[src/rtl/uart_rx_fifo_if.sv]
// Receive FIFO bundle: push side from the UART receiver, pop side and status to the consumer.
interface uart_rx_fifo_if #(
   parameter int unsigned DEPTH_LOG2 = 3,
   parameter int unsigned DATA_W     = 8
);
   logic                  flush;
   logic                  wr_valid;
   logic [DATA_W-1:0]     wr_data;
   logic                  wr_err;
   logic                  rd_req;
   logic                  ovf_clr;
   logic                  rd_valid;
   logic [DATA_W-1:0]     rd_data;
   logic                  rd_err;
   logic                  empty;
   logic                  full;
   logic                  almost_full;
   logic [DEPTH_LOG2:0]   level;
   logic                  overflow;

   modport master (
      output flush, wr_valid, wr_data, wr_err, rd_req, ovf_clr,
      input  rd_valid, rd_data, rd_err, empty, full, almost_full, level, overflow
   );

   modport slave (
      input  flush, wr_valid, wr_data, wr_err, rd_req, ovf_clr,
      output rd_valid, rd_data, rd_err, empty, full, almost_full, level, overflow
   );
endinterface

[src/rtl/uart_rx_fifo.sv]
// Receive-side character FIFO: stores {err, data} per rx_valid pulse, registered pop,
// level/status flags and a sticky overflow flag.
module uart_rx_fifo #(
   parameter int unsigned DEPTH_LOG2 = 3,
   parameter int unsigned DATA_W     = 8,
   parameter int unsigned AF_LEVEL   = 6
) (
   input logic           clk,
   input logic           rst,
   uart_rx_fifo_if.slave bus
);
   localparam int unsigned Depth = 1 << DEPTH_LOG2;

   typedef logic [DEPTH_LOG2-1:0] ptr_t;
   typedef logic [DEPTH_LOG2:0]   lvl_t;

   localparam lvl_t FullLvl = lvl_t'(Depth);
   localparam lvl_t AfLvl   = lvl_t'(AF_LEVEL);

   logic [DATA_W:0]   mem_q [Depth];

   ptr_t              wr_ptr_q, wr_ptr_d;
   ptr_t              rd_ptr_q, rd_ptr_d;
   lvl_t              level_q, level_d;
   logic              rd_valid_q, rd_valid_d;
   logic [DATA_W-1:0] rd_data_q, rd_data_d;
   logic              rd_err_q, rd_err_d;
   logic              overflow_q, overflow_d;

   logic              empty_s, full_s, push, pop, drop;

   always_comb begin
      empty_s = (level_q == '0);
      full_s  = (level_q == FullLvl);
      // A pop frees a slot in the same cycle, so a push into a full FIFO with rd_req is kept.
      push    = bus.wr_valid && (!full_s || bus.rd_req) && !bus.flush;
      pop     = bus.rd_req && !empty_s && !bus.flush;
      drop    = bus.wr_valid && full_s && !bus.rd_req && !bus.flush;
   end

   always_comb begin
      wr_ptr_d   = wr_ptr_q;
      rd_ptr_d   = rd_ptr_q;
      level_d    = level_q;
      rd_valid_d = 1'b0;
      rd_data_d  = rd_data_q;
      rd_err_d   = rd_err_q;
      overflow_d = overflow_q;

      if (bus.flush) begin
         wr_ptr_d = '0;
         rd_ptr_d = '0;
         level_d  = '0;
      end else begin
         if (push) begin
            wr_ptr_d = wr_ptr_q + ptr_t'(1);
         end
         if (pop) begin
            rd_ptr_d                = rd_ptr_q + ptr_t'(1);
            rd_valid_d              = 1'b1;
            {rd_err_d, rd_data_d}   = mem_q[rd_ptr_q];
         end
         case ({push, pop})
            2'b10:   level_d = level_q + lvl_t'(1);
            2'b01:   level_d = level_q - lvl_t'(1);
            default: level_d = level_q;
         endcase
      end

      // A fresh drop beats a simultaneous clear.
      if (drop) begin
         overflow_d = 1'b1;
      end else if (bus.ovf_clr) begin
         overflow_d = 1'b0;
      end
   end

   always_ff @(posedge clk or posedge rst) begin
      if (rst) begin
         wr_ptr_q   <= '0;
         rd_ptr_q   <= '0;
         level_q    <= '0;
         rd_valid_q <= 1'b0;
         rd_data_q  <= '0;
         rd_err_q   <= 1'b0;
         overflow_q <= 1'b0;
      end else begin
         wr_ptr_q   <= wr_ptr_d;
         rd_ptr_q   <= rd_ptr_d;
         level_q    <= level_d;
         rd_valid_q <= rd_valid_d;
         rd_data_q  <= rd_data_d;
         rd_err_q   <= rd_err_d;
         overflow_q <= overflow_d;
      end
   end

   // Storage is not reset; only entries below level are ever read.
   always_ff @(posedge clk) begin
      if (push) begin
         mem_q[wr_ptr_q] <= {bus.wr_err, bus.wr_data};
      end
   end

   assign bus.rd_valid    = rd_valid_q;
   assign bus.rd_data     = rd_data_q;
   assign bus.rd_err      = rd_err_q;
   assign bus.level       = level_q;
   assign bus.empty       = empty_s;
   assign bus.full        = full_s;
   assign bus.almost_full = (level_q >= AfLvl);
   assign bus.overflow    = overflow_q;
endmodule

[src/flat_wrapper.sv]
// flat-port wrapper written by rule: the top's interface ports become plain ports
module uart_rx_fifo_flat 
#(
   parameter int unsigned DEPTH_LOG2 = 3,
   parameter int unsigned DATA_W     = 8,
   parameter int unsigned AF_LEVEL   = 6
)
  (clk, rst, bus_flush, bus_wr_valid, bus_wr_data, bus_wr_err, bus_rd_req, bus_ovf_clr, bus_rd_valid, bus_rd_data, bus_rd_err, bus_empty, bus_full, bus_almost_full, bus_level, bus_overflow);
  uart_rx_fifo_if #(.DEPTH_LOG2(DEPTH_LOG2), .DATA_W(DATA_W)) bus_i ();
  input logic clk;
  input logic rst;
  input wire logic [$bits(bus_i.flush)-1:0] bus_flush;
  input wire logic [$bits(bus_i.wr_valid)-1:0] bus_wr_valid;
  input wire logic [$bits(bus_i.wr_data)-1:0] bus_wr_data;
  input wire logic [$bits(bus_i.wr_err)-1:0] bus_wr_err;
  input wire logic [$bits(bus_i.rd_req)-1:0] bus_rd_req;
  input wire logic [$bits(bus_i.ovf_clr)-1:0] bus_ovf_clr;
  output wire logic [$bits(bus_i.rd_valid)-1:0] bus_rd_valid;
  output wire logic [$bits(bus_i.rd_data)-1:0] bus_rd_data;
  output wire logic [$bits(bus_i.rd_err)-1:0] bus_rd_err;
  output wire logic [$bits(bus_i.empty)-1:0] bus_empty;
  output wire logic [$bits(bus_i.full)-1:0] bus_full;
  output wire logic [$bits(bus_i.almost_full)-1:0] bus_almost_full;
  output wire logic [$bits(bus_i.level)-1:0] bus_level;
  output wire logic [$bits(bus_i.overflow)-1:0] bus_overflow;
  assign bus_i.flush = bus_flush;
  assign bus_i.wr_valid = bus_wr_valid;
  assign bus_i.wr_data = bus_wr_data;
  assign bus_i.wr_err = bus_wr_err;
  assign bus_i.rd_req = bus_rd_req;
  assign bus_i.ovf_clr = bus_ovf_clr;
  assign bus_rd_valid = bus_i.rd_valid;
  assign bus_rd_data = bus_i.rd_data;
  assign bus_rd_err = bus_i.rd_err;
  assign bus_empty = bus_i.empty;
  assign bus_full = bus_i.full;
  assign bus_almost_full = bus_i.almost_full;
  assign bus_level = bus_i.level;
  assign bus_overflow = bus_i.overflow;
  uart_rx_fifo #(.DEPTH_LOG2(DEPTH_LOG2), .DATA_W(DATA_W), .AF_LEVEL(AF_LEVEL)) u_core (.clk(clk), .rst(rst), .bus(bus_i));
endmodule
[config.mk]
export PLATFORM = asap7
export DESIGN_NAME = uart_rx_fifo_flat
export DESIGN_NICKNAME = d
export VERILOG_FILES = /design/src/rtl/uart_rx_fifo_if.sv /design/src/rtl/uart_rx_fifo.sv /design/src/flat_wrapper.sv
export SDC_FILE = /design/constraint.sdc
export NUM_CORES = 1
export LEC_CHECK = 0
export ABC_AREA = 1
export BUFFER_PORTS_ARGS = -buffer_cell BUFx2_ASAP7_75t_R
export CORE_ASPECT_RATIO = 1.25
export CORE_MARGIN = 1.5
export CORE_UTILIZATION = 55
export CORNER = BC
export DETAILED_ROUTE_END_ITERATION = 6
export PLACE_DENSITY = 0.75
export SETUP_SLACK_MARGIN = 30.0
export SLEW_MARGIN = 20
export SYNTH_ARGS = -nofsm -noshare
export SYNTH_HDL_FRONTEND = slang
export SYNTH_SLANG_ARGS = --single-unit
[constraint.sdc]
# times in ps, capacitances in fF
create_clock -name clk -period 670 [get_ports clk]
set_input_delay 134 -clock clk [delete_from_list [all_inputs] [get_ports clk]]
set_output_delay 134 -clock clk [all_outputs]
set_load 5 [all_outputs]
## Word level (Yosys, flattened, before mapping)

Memories as Yosys holds them, arrays and structs flattened. A register that Yosys moved wholly into a read port is not among the register bits.
Cells that the tools add are included.
Widths: inputs -> output; s select.

| storage, ports and cells | value |
|---|---|
| memories | 1 |
| register bits | 12 |
| output and inout bits | 18 |
| word-level logic and storage cells | 45 |
| input bits | 15 |
| memory bits (writable) | 72 |

| operators by class | value |
|---|---|
| multiplexer cells | 12 |
| order comparisons | 1 |
| eq/ne operators | 3 |
| add/subtract/negate cells | 4 |
| bitwise logic cells | 1 |
| reduce and logical (&&, ||, !) cells | 18 |

Memory list:

| name | depth | bits a word | read ports | clocked after memory_dff | write ports | line | RTL |
|---|---|---|---|---|---|---|---|
| u_core.mem_q | 8 | 9 | 1 | 1 | 1 | uart_rx_fifo.sv:20 | `logic [DATA_W:0] mem_q [Depth];` |

Operators by type and width:

| operator | count |
|---|---|
| $mux 3 | 4 |
| $pmux 4 s2 | 1 |
| $logic_and 1x1->1 | 7 |
| $add 3x1->3 const B | 2 |
| $mux 1 | 6 |
| $reduce_bool 2->1 | 3 |
| $add 4x1->4 const B | 1 |
| $eq 4x4->1 const B | 1 |
| $ge 4x3->1 const B | 1 |
| $logic_not 1->1 | 4 |
| $logic_not 4->1 | 1 |
| $mux 4 | 1 |
| $sub 4x1->4 const B | 1 |
| $reduce_bool 3->1 | 1 |
| $eq 2x1->1 const B | 1 |
| $eq 2x2->1 const B | 1 |
| $reduce_and 2->1 | 1 |
| $logic_or 1x1->1 | 1 |
| $not 1->1 | 1 |

## Longest topological paths before layout

Gate-level depths: netlist (run 1).

| logic depth | value |
|---|---|
| depth in word-level cells | 8 |
| depth in mapped cells | 10 |
| mapped depth without buffers | 10 |

## Least setup slack after synthesis (run 1)

Ideal clock, no wire load.

| path | value |
|---|---|
| path kind | input-to-reg |
| from | input port bus_flush |
| to | register u_core.level_q[2], in the netlist u_core.bus.level[2] |
| required time | 655.2 ps |
| setup time | 14.8 ps |
| cell stages on the path | 9 |
| path slack | 356.0 ps |
| data arrival time | 299.3 ps |
| buffers on the path | 0 |
| cells stage by stage | INVx3 -> AND2x2 -> OAI21x1 -> NAND2x1 -> INVx1 -> FAx1 -> XNOR2x2 -> XOR2x2 -> AO21x1 |

| between the ends | value |
|---|---|
| word-level cells in the longest chain between the ends | 5 |
| elaborated cells on any way between the ends | 8 |
| classes of those cells | 2 x eq/ne; 2 x mux; 4 x reduce/logical |

Ends and longest elaborated chain:

| item | line | RTL |
|---|---|---|
| from (decl) | flat_wrapper.sv:12 | `input wire logic [$bits(bus_i.flush)-1:0] bus_flush;` |
| $logic_not 1->1 | uart_rx_fifo.sv:36, uart_rx_fifo.sv:37 |  |
| $logic_and 1x1->1, on equally long branches | uart_rx_fifo.sv:37, uart_rx_fifo.sv:36 |  |
| $eq 2x1->1 or $eq 2x2->1 (tied branches) | uart_rx_fifo.sv:63 | `case ({push, pop})` |
| $pmux 4 s2 | uart_rx_fifo.sv:63 |  |
| $mux 4 | uart_rx_fifo.sv:50 | `if (bus.flush) begin` |
| to (signal assigned) | uart_rx_fifo.sv:90 | `level_q <= level_d;` |
| to (decl) | uart_rx_fifo.sv:24 | `lvl_t level_q, level_d;` |

Several ways; a longest one is shown, not always the timed one.
A chain may end at the register's enable or synchronous reset.

==> impl_summary.md, run 1 <==
Clocking
Clock latency on the worst-skew pair, taken at its later pin, is 49 ps. The number of setup buffers added after CTS is 0. The maximum root-to-sink buffer count is 2. In this run, post-CTS repair resized a total of 0 instances.

The number of buffers added by the clock tree synthesis step is 9. CTS built an H-tree with a depth of 3. For this design, the sink count on the clock tree is 93. For this design, the CTS-stage hold fixing added 0 buffers. The clock tree from TritonCTS is built. The clock input transition at the sequential cells of the worst setup and hold paths is 21 ps.

In this run the clock root is driven by a BUFx4_ASAP7_75t_R.

Global routing
The first global-routing pass estimated 1.99 mm of wire. The overall routing resource usage is 7.96%. The leftover overflow at the end of global routing is 0. Entering global routing, the biggest net connects 23 pins. The via count of the first global-routing pass is 3946.

Layout
Once layout is done, the placed cells without fillers occupy 70.3 um^2. The sequential cells in the finished layout cover a total of 29.0 um^2. The area added between synthesis and finish is 8.41%.

The area taken by multi-input logic gates is 31.1 um^2. The post-route non-filler standard cell count is 613. The number of diodes is 0. The number of nets in the final layout is 536. The filler cell count in the final layout is 634. Cells with a size suffix above 1 make up 19.2% of the layout.

Cells fill 61.2% of the core in the end.

Synth
The gate count of the mapped netlist is 482. For this run, the leading register cell type out of synthesis is DFFHQNx1_ASAP7_75t_R. After synthesis the cells add up to 64.8 um^2. In the synthesized netlist, the cells that appear most often are 81 x AO21x1_ASAP7_75t_R, 72 x DFFHQNx1_ASAP7_75t_R, 56 x OAI21x1_ASAP7_75t_R. The biggest area contributor in the post-synthesis netlist is DFFHQNx1_ASAP7_75t_R. The top cell type's share of synthesized area is 32.4%. In this run, synthesis produced a sequential element count of 93. A synthesized cell averages 0.134 um^2. The most common cell in the synthesized netlist is AO21x1_ASAP7_75t_R. Synthesis instantiated 33 different standard cells from the library. For this run, the number of Yosys warnings is 1. By area the synthesized netlist is led by DFFHQNx1_ASAP7_75t_R 32%, DFFASRHQNx1_ASAP7_75t_R 12%, AO21x1_ASAP7_75t_R 11%. After synthesis, flip-flops and latches occupy 44.7% of the total area.

The share of async-settable or async-resettable flops after synthesis is 22.6%.

Placement
The count of buffers from port buffering is 32. In this run the cell area measured after placement is 68.4 um^2. The cell total after placement is 597. The congestion estimate from routability-driven global placement came to 0.559. The total half-perimeter wirelength after legalization and detailed placement is 899 um.

Timing
The setup TNS after final layout is 0 ps. The clock arrives with 3.70 ps of skew. Final hold analysis gives a worst-case slack of 35.8 ps. The clock period minus final worst setup slack is 346 ps.

The transition time at the pin with the least slew margin is 157 ps. The worst path uses 51.6% of the clock period. For this run, the top clock speed supported by timing is 2890 MHz. The total setup violations reported at the end of the flow is 0. The headroom to the max-slew limit is 51.1%. The max-slew violation total from the final report was 0. Setup repair after global routing left no endpoint under its margin. The total count of hold-check failures in the final report is 0.

Critical path
The slowest stage of the critical path belongs to the cell DFFASRHQNx1_ASAP7_75t_R. The largest fanout of any net on the critical path is 22. The cell repeated most along the worst path is INVx1_ASAP7_75t_R. The signal on the critical path passes through INVx1 > NOR2x1 > INVx1 > OA21x2 > OA211x2 > OAI21x1. The class of the most critical setup path is flip-flop to flip-flop. STA classifies the critical path endpoint as a flip-flop. The critical path's largest stage delay is 100 ps. Data arrives at the worst endpoint at 381 ps. STA classifies the critical path startpoint as a flip-flop. At the worst endpoint, the required time is 705 ps.

Status
The run finished with clean final reports.

Floorplanning
Once the floorplan was initialized, standard cells occupied 56.5% of the core. The height of the die is 15.1 um. The total number of placement rows is 44. The die is 12.7 um wide.

33 I/O pins were placed. The full die area is 192 um^2. The core region is 115 um^2.

Routing
The number of remaining DRC errors is 0. In this run, the number of DRC markers left after iteration 0 of detailed routing was 91. The total length of routed wires is 1.22 mm. The routed length per instance is 1.99 um.

The final route contains 4166 vias. The first TritonRoute pass finished after 4 iterations. The detail-routed via count per cell is 6.80. The count of nets left with antenna violations once routing finished came out at 0.

Power and ir drop
The leakage dissipation is 40.2 nW. The peak supply drop is 0.00331 V. In this run the power density over the cells is 10800 nW/um^2.

Min path
The min-delay analysis places its worst path in the category flip-flop to flip-flop.

Run
The max-cap check violation count is 0.
-- critical path, delay by kind of cell, from the launching register on --
kind,cells,cell delay [ps]
simple gates,1,32
buf+inv,2,128
flops,1,100
compound gates,3,66
-- cells in the final DEF (no fill, tap or decap), types with 25 or more instances in the layout --
cell                   n
AO21x1_ASAP7_75t_R    81
DFFHQNx1_ASAP7_75t_R  72
OAI21x1_ASAP7_75t_R   56
INVx1_ASAP7_75t_R     54
NAND2x1_ASAP7_75t_R   39
BUFx2_ASAP7_75t_R     32
NOR2x1_ASAP7_75t_R    29
OA21x2_ASAP7_75t_R    28
AOI21x1_ASAP7_75t_R   25
-- cell families (layout without fill, tap and decap cells) --
kind of cell | count (synthesis) | after routing | synth area share [%]
AOI/OAI and AO/OA | 203 | 203 | 32.5
and+or+nand+nor | 99 | 99 | 14.3
DFF | 93 | 93 | 44.7
buffers and inverters | 82 | 105 | 7.35
xor gates and xnor gates | 3 | 3 | 0.742
adders and majority gates | 1 | 1 | 0.315
other | 1 | 21 | 0.0675
-- state kept, by name (all words and copies together), names as in the netlist --
name	count
u_core.bus.level	4
u_core.bus.overflow	1
u_core.rd_ptr_q	3
u_core.bus.rd_err	1
u_core.wr_ptr_q	3
u_core.bus.rd_data	8
u_core.bus.rd_valid	1
u_core.mem_q	72
-- power by group --
part	internal (W)	switching [W]	total, W
Combinational	0.000133	0.000162	0.000296
Sequential	0.000289	0.0000431	0.000333
Clock	0.0000599	0.0000737	0.000134
Total	0.000483	0.000279	0.000762
-- final timing paths --
path,startpoint,end,slack (ps),depth (start not counted)
setup / recovery,u_core.rd_ptr_q[0],u_core.bus.rd_err,324,6
hold / removal,u_core.mem_q[4][4],u_core.mem_q[4][4],36,1
setup reg to reg,u_core.rd_ptr_q[0],u_core.bus.rd_err,324,6
hold reg to reg,u_core.mem_q[4][4],u_core.mem_q[4][4],36,1
max in group asynchronous,rst,u_core.bus.rd_data[7],532,2
min in group asynchronous,rst,u_core.bus.rd_data[4],114,2
-- final cells by class --
type	count	area share [%]
Inverter	57	3.69
Tap cell	88	3.65
Tie cell	21	1.31
Clock buffer	11	2.07
Sequential cell	93	41.2
Multi-Input combinational cell	306	44.2
Clock inverter	5	0.560
Timing Repair Buffer	32	3.32
-- per-stage QoR --
| stage | setup WS [ps] | total power [W] |
|---|---|---|
| 4_1_cts | 327 | 0.000764 |
| 3_3_place_gp | 293 | 0.000633 |
| 5_1_grt | 308 | 0.000785 |
| 3_5_place_dp | 290 | 0.000637 |
| 2_1_floorplan | 356 | 0.000589 |
| 6_report | 324 | 0.000762 |
-- layer usage --
metal  GRT usage (%)  wire, um  vias up  part of all wire (%)
M7                 0         0        -                     0
M1                 -         -     1663                     -
M5              2.00        25        0                   2.1
M6                 0         0        0                     0
M3              16.0       601      196                    49
M2              18.6       488     2279                    40
M4              2.07       101       28                   8.3
Power figures use the tool's default switching activity.
==> run 2: changes to the inputs <==
==> constraint.sdc (replaced) <==
# times in ps, capacitances in fF
create_clock -name clk -period 352 [get_ports clk]
set_input_delay 70.4 -clock clk [delete_from_list [all_inputs] [get_ports clk]]
set_output_delay 70.4 -clock clk [all_outputs]
set_load 5 [all_outputs]
==> run 2 against run 1 <==
Non-clock buffer count rose by 8. Total power up 88%. Combinational power rose by 96%. Sequential share of layout area decreased by 0.31 points. Sequential power is 86% higher. Die area unchanged. Critical path type unchanged. Critical endpoint is now u_core.mem_q[5][2]. Largest power group unchanged.
==> impl_summary.md, run 2 (synthesized netlist as in run 1, its figures left out) <==
Status
Result of the run: finished, final reports clean (unchanged).

Power and ir drop
The peak supply drop came to 0.00574 V (was 0.00331 V). The overall power after layout is 0.00143 W (was 0.000762 W). The leakage dissipation is 40.9 nW (was 40.2 nW). The power per unit of standard cell area came to 20300 nW/um^2 (was 10800 nW/um^2).

Global routing
The leftover overflow at the end of global routing was 0 (unchanged). The wire length of the first global-routing pass is 1.95 mm (was 1.99 mm). The via count of the first global-routing pass is 3878 (was 3946). The overall routing resource usage is 7.80% (was 7.96%). The largest net degree at the start of global routing is 23 (unchanged).

Layout
The number of nets in the final layout was 544 (was 536). The filler cell count in the final layout came to 633 (was 634). The register name with the most flops is u_core.mem_q (unchanged). The flip-flop count of the largest register after layout is 72 (unchanged). The share of cells above drive strength 1 came to 20.5% (was 19.2%). The number of diodes is 0 (unchanged).

The most common library cell in the layout ignoring fill and taps is AO21x1_ASAP7_75t_R (unchanged). The area added between synthesis and finish is 9.22% (was 8.41%). Commonest cells after routing, fill and taps aside: 81 x AO21x1_ASAP7_75t_R, 72 x DFFHQNx1_ASAP7_75t_R, 56 x OAI21x1_ASAP7_75t_R (unchanged).

Timing
The final worst-path cycle share is 79.7% (was 51.6%). The clock period minus final worst setup slack is 281 ps (was 346 ps). The setup TNS after final layout is 0 ps (unchanged). The maximum clock frequency is 3560 MHz (was 2890 MHz). The transition time at the pin with the least slew margin is 139 ps (was 157 ps). The total count of hold-check failures in the final report came to 0 (unchanged). Unrepaired setup endpoints after global routing: false (unchanged).

The clock tree skew after final layout is 3.22 ps (was 3.70 ps). The total setup violations reported at the end of the flow came to 0 (unchanged). The headroom to the max-slew limit came to 56.7% (was 51.1%). The max-slew violation total from the final report is 0 (unchanged).

Critical path
The largest fanout of any net on the critical path is 21 (was 22). The kind of end point of the critical path is a flip-flop (unchanged). The class of the most critical setup path is flip-flop to flip-flop (unchanged). The startpoint type of the worst setup path was a flip-flop (unchanged). The required time of the worst setup path is 397 ps (was 705 ps).

The arrival time at the worst endpoint is 326 ps (was 381 ps).

Routing
The number of optimization iterations in the first detailed-route pass is 4 (unchanged). The total length of routed wires is 1.20 mm (was 1.22 mm). The number of remaining DRC errors is 0 (unchanged).

The detail-routed via count per cell is 6.90 (was 6.80). The routed length per instance was 1.94 um (was 1.99 um). The count of routing violations after the opening detailed-route iteration is 100 (was 91). The remaining antenna violation count was 0 (unchanged). The total number of vias is 4284 (was 4166).

Min path
The worst hold path class is input port to flip-flop (was flip-flop to flip-flop).

Floorplanning
The height of the die is 15.1 um (unchanged). The width of the chip was 12.7 um (unchanged). The effective utilization at floorplan is 56.5% (unchanged). The number of top-level design ports is 33 (unchanged). The total number of placement rows is 44 (unchanged). The core area was 115 um^2 (unchanged).

The full die area is 192 um^2 (unchanged).

Run
The max-cap check violation count is 0 (unchanged).

Clocking
The hold buffer count at CTS is 0 (unchanged). The count of clock tree sinks is 93 (unchanged). The clock input transition at the sequential cells of the worst setup and hold paths is 20 ps (was 21 ps).

The source-to-sink clock delay at the later pin of the worst-skew pair came to 48 ps (was 49 ps). The clock tree from TritonCTS was built (unchanged). The number of buffers added by the clock tree synthesis step is 9 (unchanged). The cell chosen for the clock root is BUFx4_ASAP7_75t_R (unchanged). The number of setup buffers added after CTS is 0 (unchanged). The count of H-tree levels built during CTS is 3 (unchanged).

The maximum root-to-sink buffer count was 2 (unchanged). The count of instances resized after the clock tree is built is 0 (unchanged).

Placement
The total half-perimeter wirelength after legalization and detailed placement is 869 um (was 899 um). The count of buffers from port buffering is 32 (unchanged). The last weighted congestion value of the routability-driven placer came to 0.543 (was 0.559).
-- run 2: path summary, 6_finish.rpt --
kind | startpoint | to | slack [ps] | cells past startpoint
min | bus_ovf_clr | u_core.bus.overflow | 35 | 3
min reg2reg | u_core.mem_q[4][6] | u_core.mem_q[4][6] | 36 | 1
max | u_core.wr_ptr_q[2] | u_core.mem_q[5][2] | 71 | 3
max in group asynchronous | rst | u_core.wr_ptr_q[1] | 276 | 2
max reg2reg | u_core.wr_ptr_q[2] | u_core.mem_q[5][2] | 71 | 3
min in group asynchronous | rst | u_core.bus.rd_valid | 51 | 2
-- run 2: power by group --
group | internal, W | switching (W)
logic | 0.000259 | 0.000322
clock network | 0.000102 | 0.000134
registers | 0.000551 | 0.0000665
-- run 2: metal layers --
metal | vias to the layer above | wire length, um | global-route usage, %
M7 | - | 0 | 0
M6 | 0 | 0 | 0
M5 | 0 | 25 | 1.93
M4 | 27 | 94 | 1.82
M3 | 216 | 595 | 15.8
M2 | 2362 | 486 | 18.3
M1 | 1679 | - | -
-- run 2: final cells by class --
cell class | instances | area (um^2) | area share [%]
Tap cell | 88 | 2.57 | 3.62
Clock inverter | 3 | 0.233 | 0.329
Inverter | 57 | 2.60 | 3.67
Timing Repair Buffer | 40 | 3.03 | 4.28
Sequential cell | 93 | 29.0 | 40.9
Clock buffer | 13 | 1.44 | 2.04
Multi-Input combinational cell | 306 | 31.1 | 43.9
Tie cell | 21 | 0.919 | 1.30
-- run 2: metrics by stage --
step	area (um^2)	hold WS [ps]	setup slack, ps	instances	utilization (%)
6_report	70.8	34.5	71.4	621	61.7
3_3_place_gp	69.1	35.6	71.6	605	60.2
3_5_place_dp	69.1	35.9	68.1	605	60.2
4_1_cts	70.8	34.4	79.9	621	61.7
2_1_floorplan	65.7	34.4	89.2	502	-
5_1_grt	70.8	33.4	63.5	621	61.7
-- run 2: worst max-delay path: stages, from the launching register on --
cell and delay (ps):
DFFASRHQNx1_ASAP7_75t_R 93, INVx1_ASAP7_75t_R 84, NAND2x1_ASAP7_75t_R 74, OAI21x1_ASAP7_75t_R 13
==> run 3: changes to the inputs <==
--- a/config.mk
+++ b/config.mk
@@ -12,7 +12,7 @@
 export CORE_UTILIZATION = 55
 export CORNER = BC
 export DETAILED_ROUTE_END_ITERATION = 6
-export PLACE_DENSITY = 0.75
+export PLACE_DENSITY = 0.78
 export SETUP_SLACK_MARGIN = 30.0
 export SLEW_MARGIN = 20
 export SYNTH_ARGS = -nofsm -noshare
==> constraint.sdc (replaced) <==
# times in ps, capacitances in fF
create_clock -name clk -period 230 [get_ports clk]
set_input_delay 46 -clock clk [delete_from_list [all_inputs] [get_ports clk]]
set_output_delay 46 -clock clk [all_outputs]
set_load 5 [all_outputs]
==> run 3 against run 2 <==
Via count increased by 8.8%. Clock power increased by 72%. Clock skew increased by 0.053 ps. Die area unchanged. Largest power group is now combinational cells.
==> impl_summary.md, run 3 (synthesized netlist as in run 1, its figures left out) <==
Floorplanning
The width of the chip is 12.7 um (unchanged). The height of the die was 15.1 um (unchanged). The total number of placement rows is 44 (unchanged). The core area is 115 um^2 (unchanged).

The full die area came to 192 um^2 (unchanged). The effective utilization at floorplan is 56.5% (unchanged). The number of top-level design ports was 33 (unchanged).

Layout
The most common library cell in the layout ignoring fill and taps is AO21x1_ASAP7_75t_R (unchanged). The area added between synthesis and finish is 22.9% (was 9.22%). Commonest cells after routing, fill and taps aside: 81 x AO21x1_ASAP7_75t_R, 72 x DFFHQNx1_ASAP7_75t_R, 56 x OAI21x1_ASAP7_75t_R (unchanged). The number of nets in the final layout is 603 (was 544).

The number of diodes is 0 (unchanged). The share of cells above drive strength 1 is 33.3% (was 20.5%). The register name with the most flops was u_core.mem_q (unchanged). The summed area of non-filler cells in the final layout was 79.7 um^2 (was 70.8 um^2). The share of the core filled with cells is 69.4% (was 61.7%). The flip-flop count of the largest register after layout is 72 (unchanged).

Global routing
The wire length of the first global-routing pass came to 2.10 mm (was 1.95 mm). The via count of the first global-routing pass is 4284 (was 3878). The leftover overflow at the end of global routing is 0 (unchanged). The overall routing resource usage came to 8.44% (was 7.80%). The largest net degree at the start of global routing is 22 (was 23).

Critical path
The class of the most critical setup path is flip-flop to flip-flop (unchanged). The largest fanout of any net on the critical path is 4 (was 21). Ordered cell list for the critical path: BUFx3 > NOR2x2 > NAND2x1 > OAI21x1 > NAND2x2 > INVx2 > FAx1 > XNOR2x2 > XOR2x2 > AO21x1 (was INVx1 > NAND2x1 > OAI21x1).

The kind of end point of the critical path was a flip-flop (unchanged). The critical path's largest stage delay is 54 ps (was 93 ps). The startpoint type of the worst setup path is a flip-flop (unchanged).

The worst-path cell with the longest stage delay was DFFASRHQNx1_ASAP7_75t_R (unchanged). The cell class contributing the biggest share of worst-path delay is flip-flops (unchanged). The arrival time at the worst endpoint was 254 ps (was 326 ps).

The required time of the worst setup path is 265 ps (was 397 ps). The buffers plus inverters on the worst setup path is 2 (was 1). The register-to-register setup slack was 11 ps (was 71 ps).

Clocking
The clock tree from TritonCTS is built (unchanged). The count of clock tree sinks is 93 (unchanged). The clock input transition at the sequential cells of the worst setup and hold paths is 21 ps (was 20 ps). The maximum root-to-sink buffer count came to 2 (unchanged). The cell chosen for the clock root is BUFx4_ASAP7_75t_R (unchanged). The source-to-sink clock delay at the later pin of the worst-skew pair is 48 ps (about the same). The number of buffers added by the clock tree synthesis step came to 9 (unchanged).

The hold buffer count at CTS was 0 (unchanged). The count of H-tree levels built during CTS is 3 (unchanged).

Timing
The clock period minus final worst setup slack was 219 ps (was 281 ps). The headroom to the max-slew limit is 57.7% (was 56.7%). Unrepaired setup endpoints after global routing: true (was false).

The total setup violations reported at the end of the flow is 0 (unchanged). The post-route worst setup slack was 11.1 ps (was 71.4 ps). The clock tree skew after final layout is 3.28 ps (was 3.22 ps). The final hold slack is 12.6 ps (was 34.5 ps). The final worst-path cycle share is 95.2% (was 79.7%).

The max-slew violation total from the final report is 0 (unchanged). The total count of hold-check failures in the final report is 0 (unchanged). The transition time at the pin with the least slew margin was 135 ps (was 139 ps). The maximum clock frequency is 4570 MHz (was 3560 MHz).

Routing
The count of routing violations after the opening detailed-route iteration is 107 (was 100). The number of remaining DRC errors is 0 (unchanged). The detail-routed via count per cell is 6.85 (was 6.90).

The total length of routed wires is 1.38 mm (was 1.20 mm). The remaining antenna violation count is 0 (unchanged). The length of routed M3 wiring came to 737 um (was 595 um). The wire length on M4 is 122 um (was 94 um). The routed length on M2 is 488 um (was 486 um).

The routed length per instance is 2.02 um (was 1.94 um). The number of optimization iterations in the first detailed-route pass came to 3 (was 4). The total number of vias is 4661 (was 4284).

Placement
The count of buffers from port buffering is 32 (unchanged). The total half-perimeter wirelength after legalization and detailed placement is 940 um (was 869 um). The post-place instance area is 71.0 um^2 (was 69.1 um^2). The worst slack at placement is 5.23 ps (was 68.1 ps). The last weighted congestion value of the routability-driven placer is 0.545 (was 0.543).

Min path
The worst hold path class is input port to flip-flop (unchanged).

Power and ir drop
The leakage dissipation is 52.3 nW (was 40.9 nW). The power per unit of standard cell area is 30500 nW/um^2 (was 20300 nW/um^2). The switching power total came to 0.000860 W (was 0.000522 W).

The clock power share was 16.7% (was 16.5%). The switching part of the total is 35.4% (was 36.4%). The overall power after layout is 0.00243 W (was 0.00143 W). The relative contribution of combinational cells to total power was 44.6% (was 40.5%). The share of total power in sequential cells was 38.7% (was 43.1%). The peak supply drop is 0.0101 V (was 0.00574 V).

The cell internal power dissipation came to 0.00157 W (was 0.000912 W).

Run
The max-cap check violation count was 0 (unchanged).

Status
Result of the run: finished, final reports clean (unchanged).
-- run 3: cell count changes in the layout (fill, tap and decap cells not counted), moves of 6 or more --
| cell | before | now |
|---|---|---|
| NAND2x2_ASAP7_75t_R | 7 | 21 |
| NOR2x2_ASAP7_75t_R | 1 | 10 |
| NAND2x1_ASAP7_75t_R | 39 | 29 |
| NOR2x1_ASAP7_75t_R | 29 | 20 |
| INVx2_ASAP7_75t_R | 1 | 7 |
| BUFx2_ASAP7_75t_R | 33 | 26 |
| BUFx3_ASAP7_75t_R | 8 | 42 |
| BUFx6f_ASAP7_75t_R | 0 | 23 |
| INVx1_ASAP7_75t_R | 54 | 48 |
-- run 3: worst reg2reg max path: stages, from the launching register on --
cell and delay (ps):
DFFASRHQNx1_ASAP7_75t_R 54, BUFx3_ASAP7_75t_R 19, NOR2x2_ASAP7_75t_R 8, NAND2x1_ASAP7_75t_R 10, OAI21x1_ASAP7_75t_R 12, NAND2x2_ASAP7_75t_R 13
INVx2_ASAP7_75t_R 8, FAx1_ASAP7_75t_R 16, XNOR2x2_ASAP7_75t_R 29, XOR2x2_ASAP7_75t_R 24, AO21x1_ASAP7_75t_R 14
-- run 3: final cells by class --
class,instances,area [um^2]
Timing Repair Buffer,95,9.58
Tie cell,21,0.919
Fill cell,606,35.2
Inverter,57,2.68
Sequential cell,93,29.0
Clock buffer,15,1.87
Tap cell,88,2.57
Clock inverter,1,0.102
Multi-Input combinational cell,310,33.0
-- run 3: timing repair --
action / in CTS / in global routing
endpoints found under the setup margin: 81 / 84
pin swaps: 7 / 10
resized for setup: 34 / 50
setup buffers: 19 / 12
gates cloned: 5 / 6
-- run 3: metrics by stage --
step | cells | setup TNS (ps)
6_report | 680 | 0
3_3_place_gp | 622 | 0
5_1_grt | 680 | 0
4_1_cts | 662 | 0
3_5_place_dp | 622 | 0
2_1_floorplan | 502 | -38.6
-- run 3: metal layers --
metal | track usage (%) | share of wire (%) | vias up
M4 | 2.13 | 8.9 | 27
M3 | 18.0 | 54 | 262
M6 | 0 | 0 | 0
M7 | 0 | 0 | -
M1 | - | - | 1801
M5 | 2.00 | 2.0 | 0
M2 | 18.7 | 35 | 2571
-- run 3: power by group through the flow --
stage                     clock network [W]  registers [W]  logic [W]
after floorplan                           0       0.000960   0.000759
after global placement                    0       0.000963   0.000919
after detailed placement                  0       0.000966   0.000930
after CTS                          0.000405       0.000938    0.00101
after global routing               0.000424       0.000949    0.00113
final                              0.000406       0.000941    0.00108
-- run 3: final timing paths --
check | from | to | depth (start not counted)
worst max-delay path | u_core.bus.level[3] | u_core.bus.level[2] | 10
worst min-delay path | bus_wr_data[0] | u_core.mem_q[6][0] | 3
worst max register to register | u_core.bus.level[3] | u_core.bus.level[2] | 10
worst min register to register | u_core.mem_q[6][3] | u_core.mem_q[6][3] | 1
max in group asynchronous | rst | u_core.wr_ptr_q[1] | 2
min in group asynchronous | rst | u_core.bus.rd_data[3] | 2
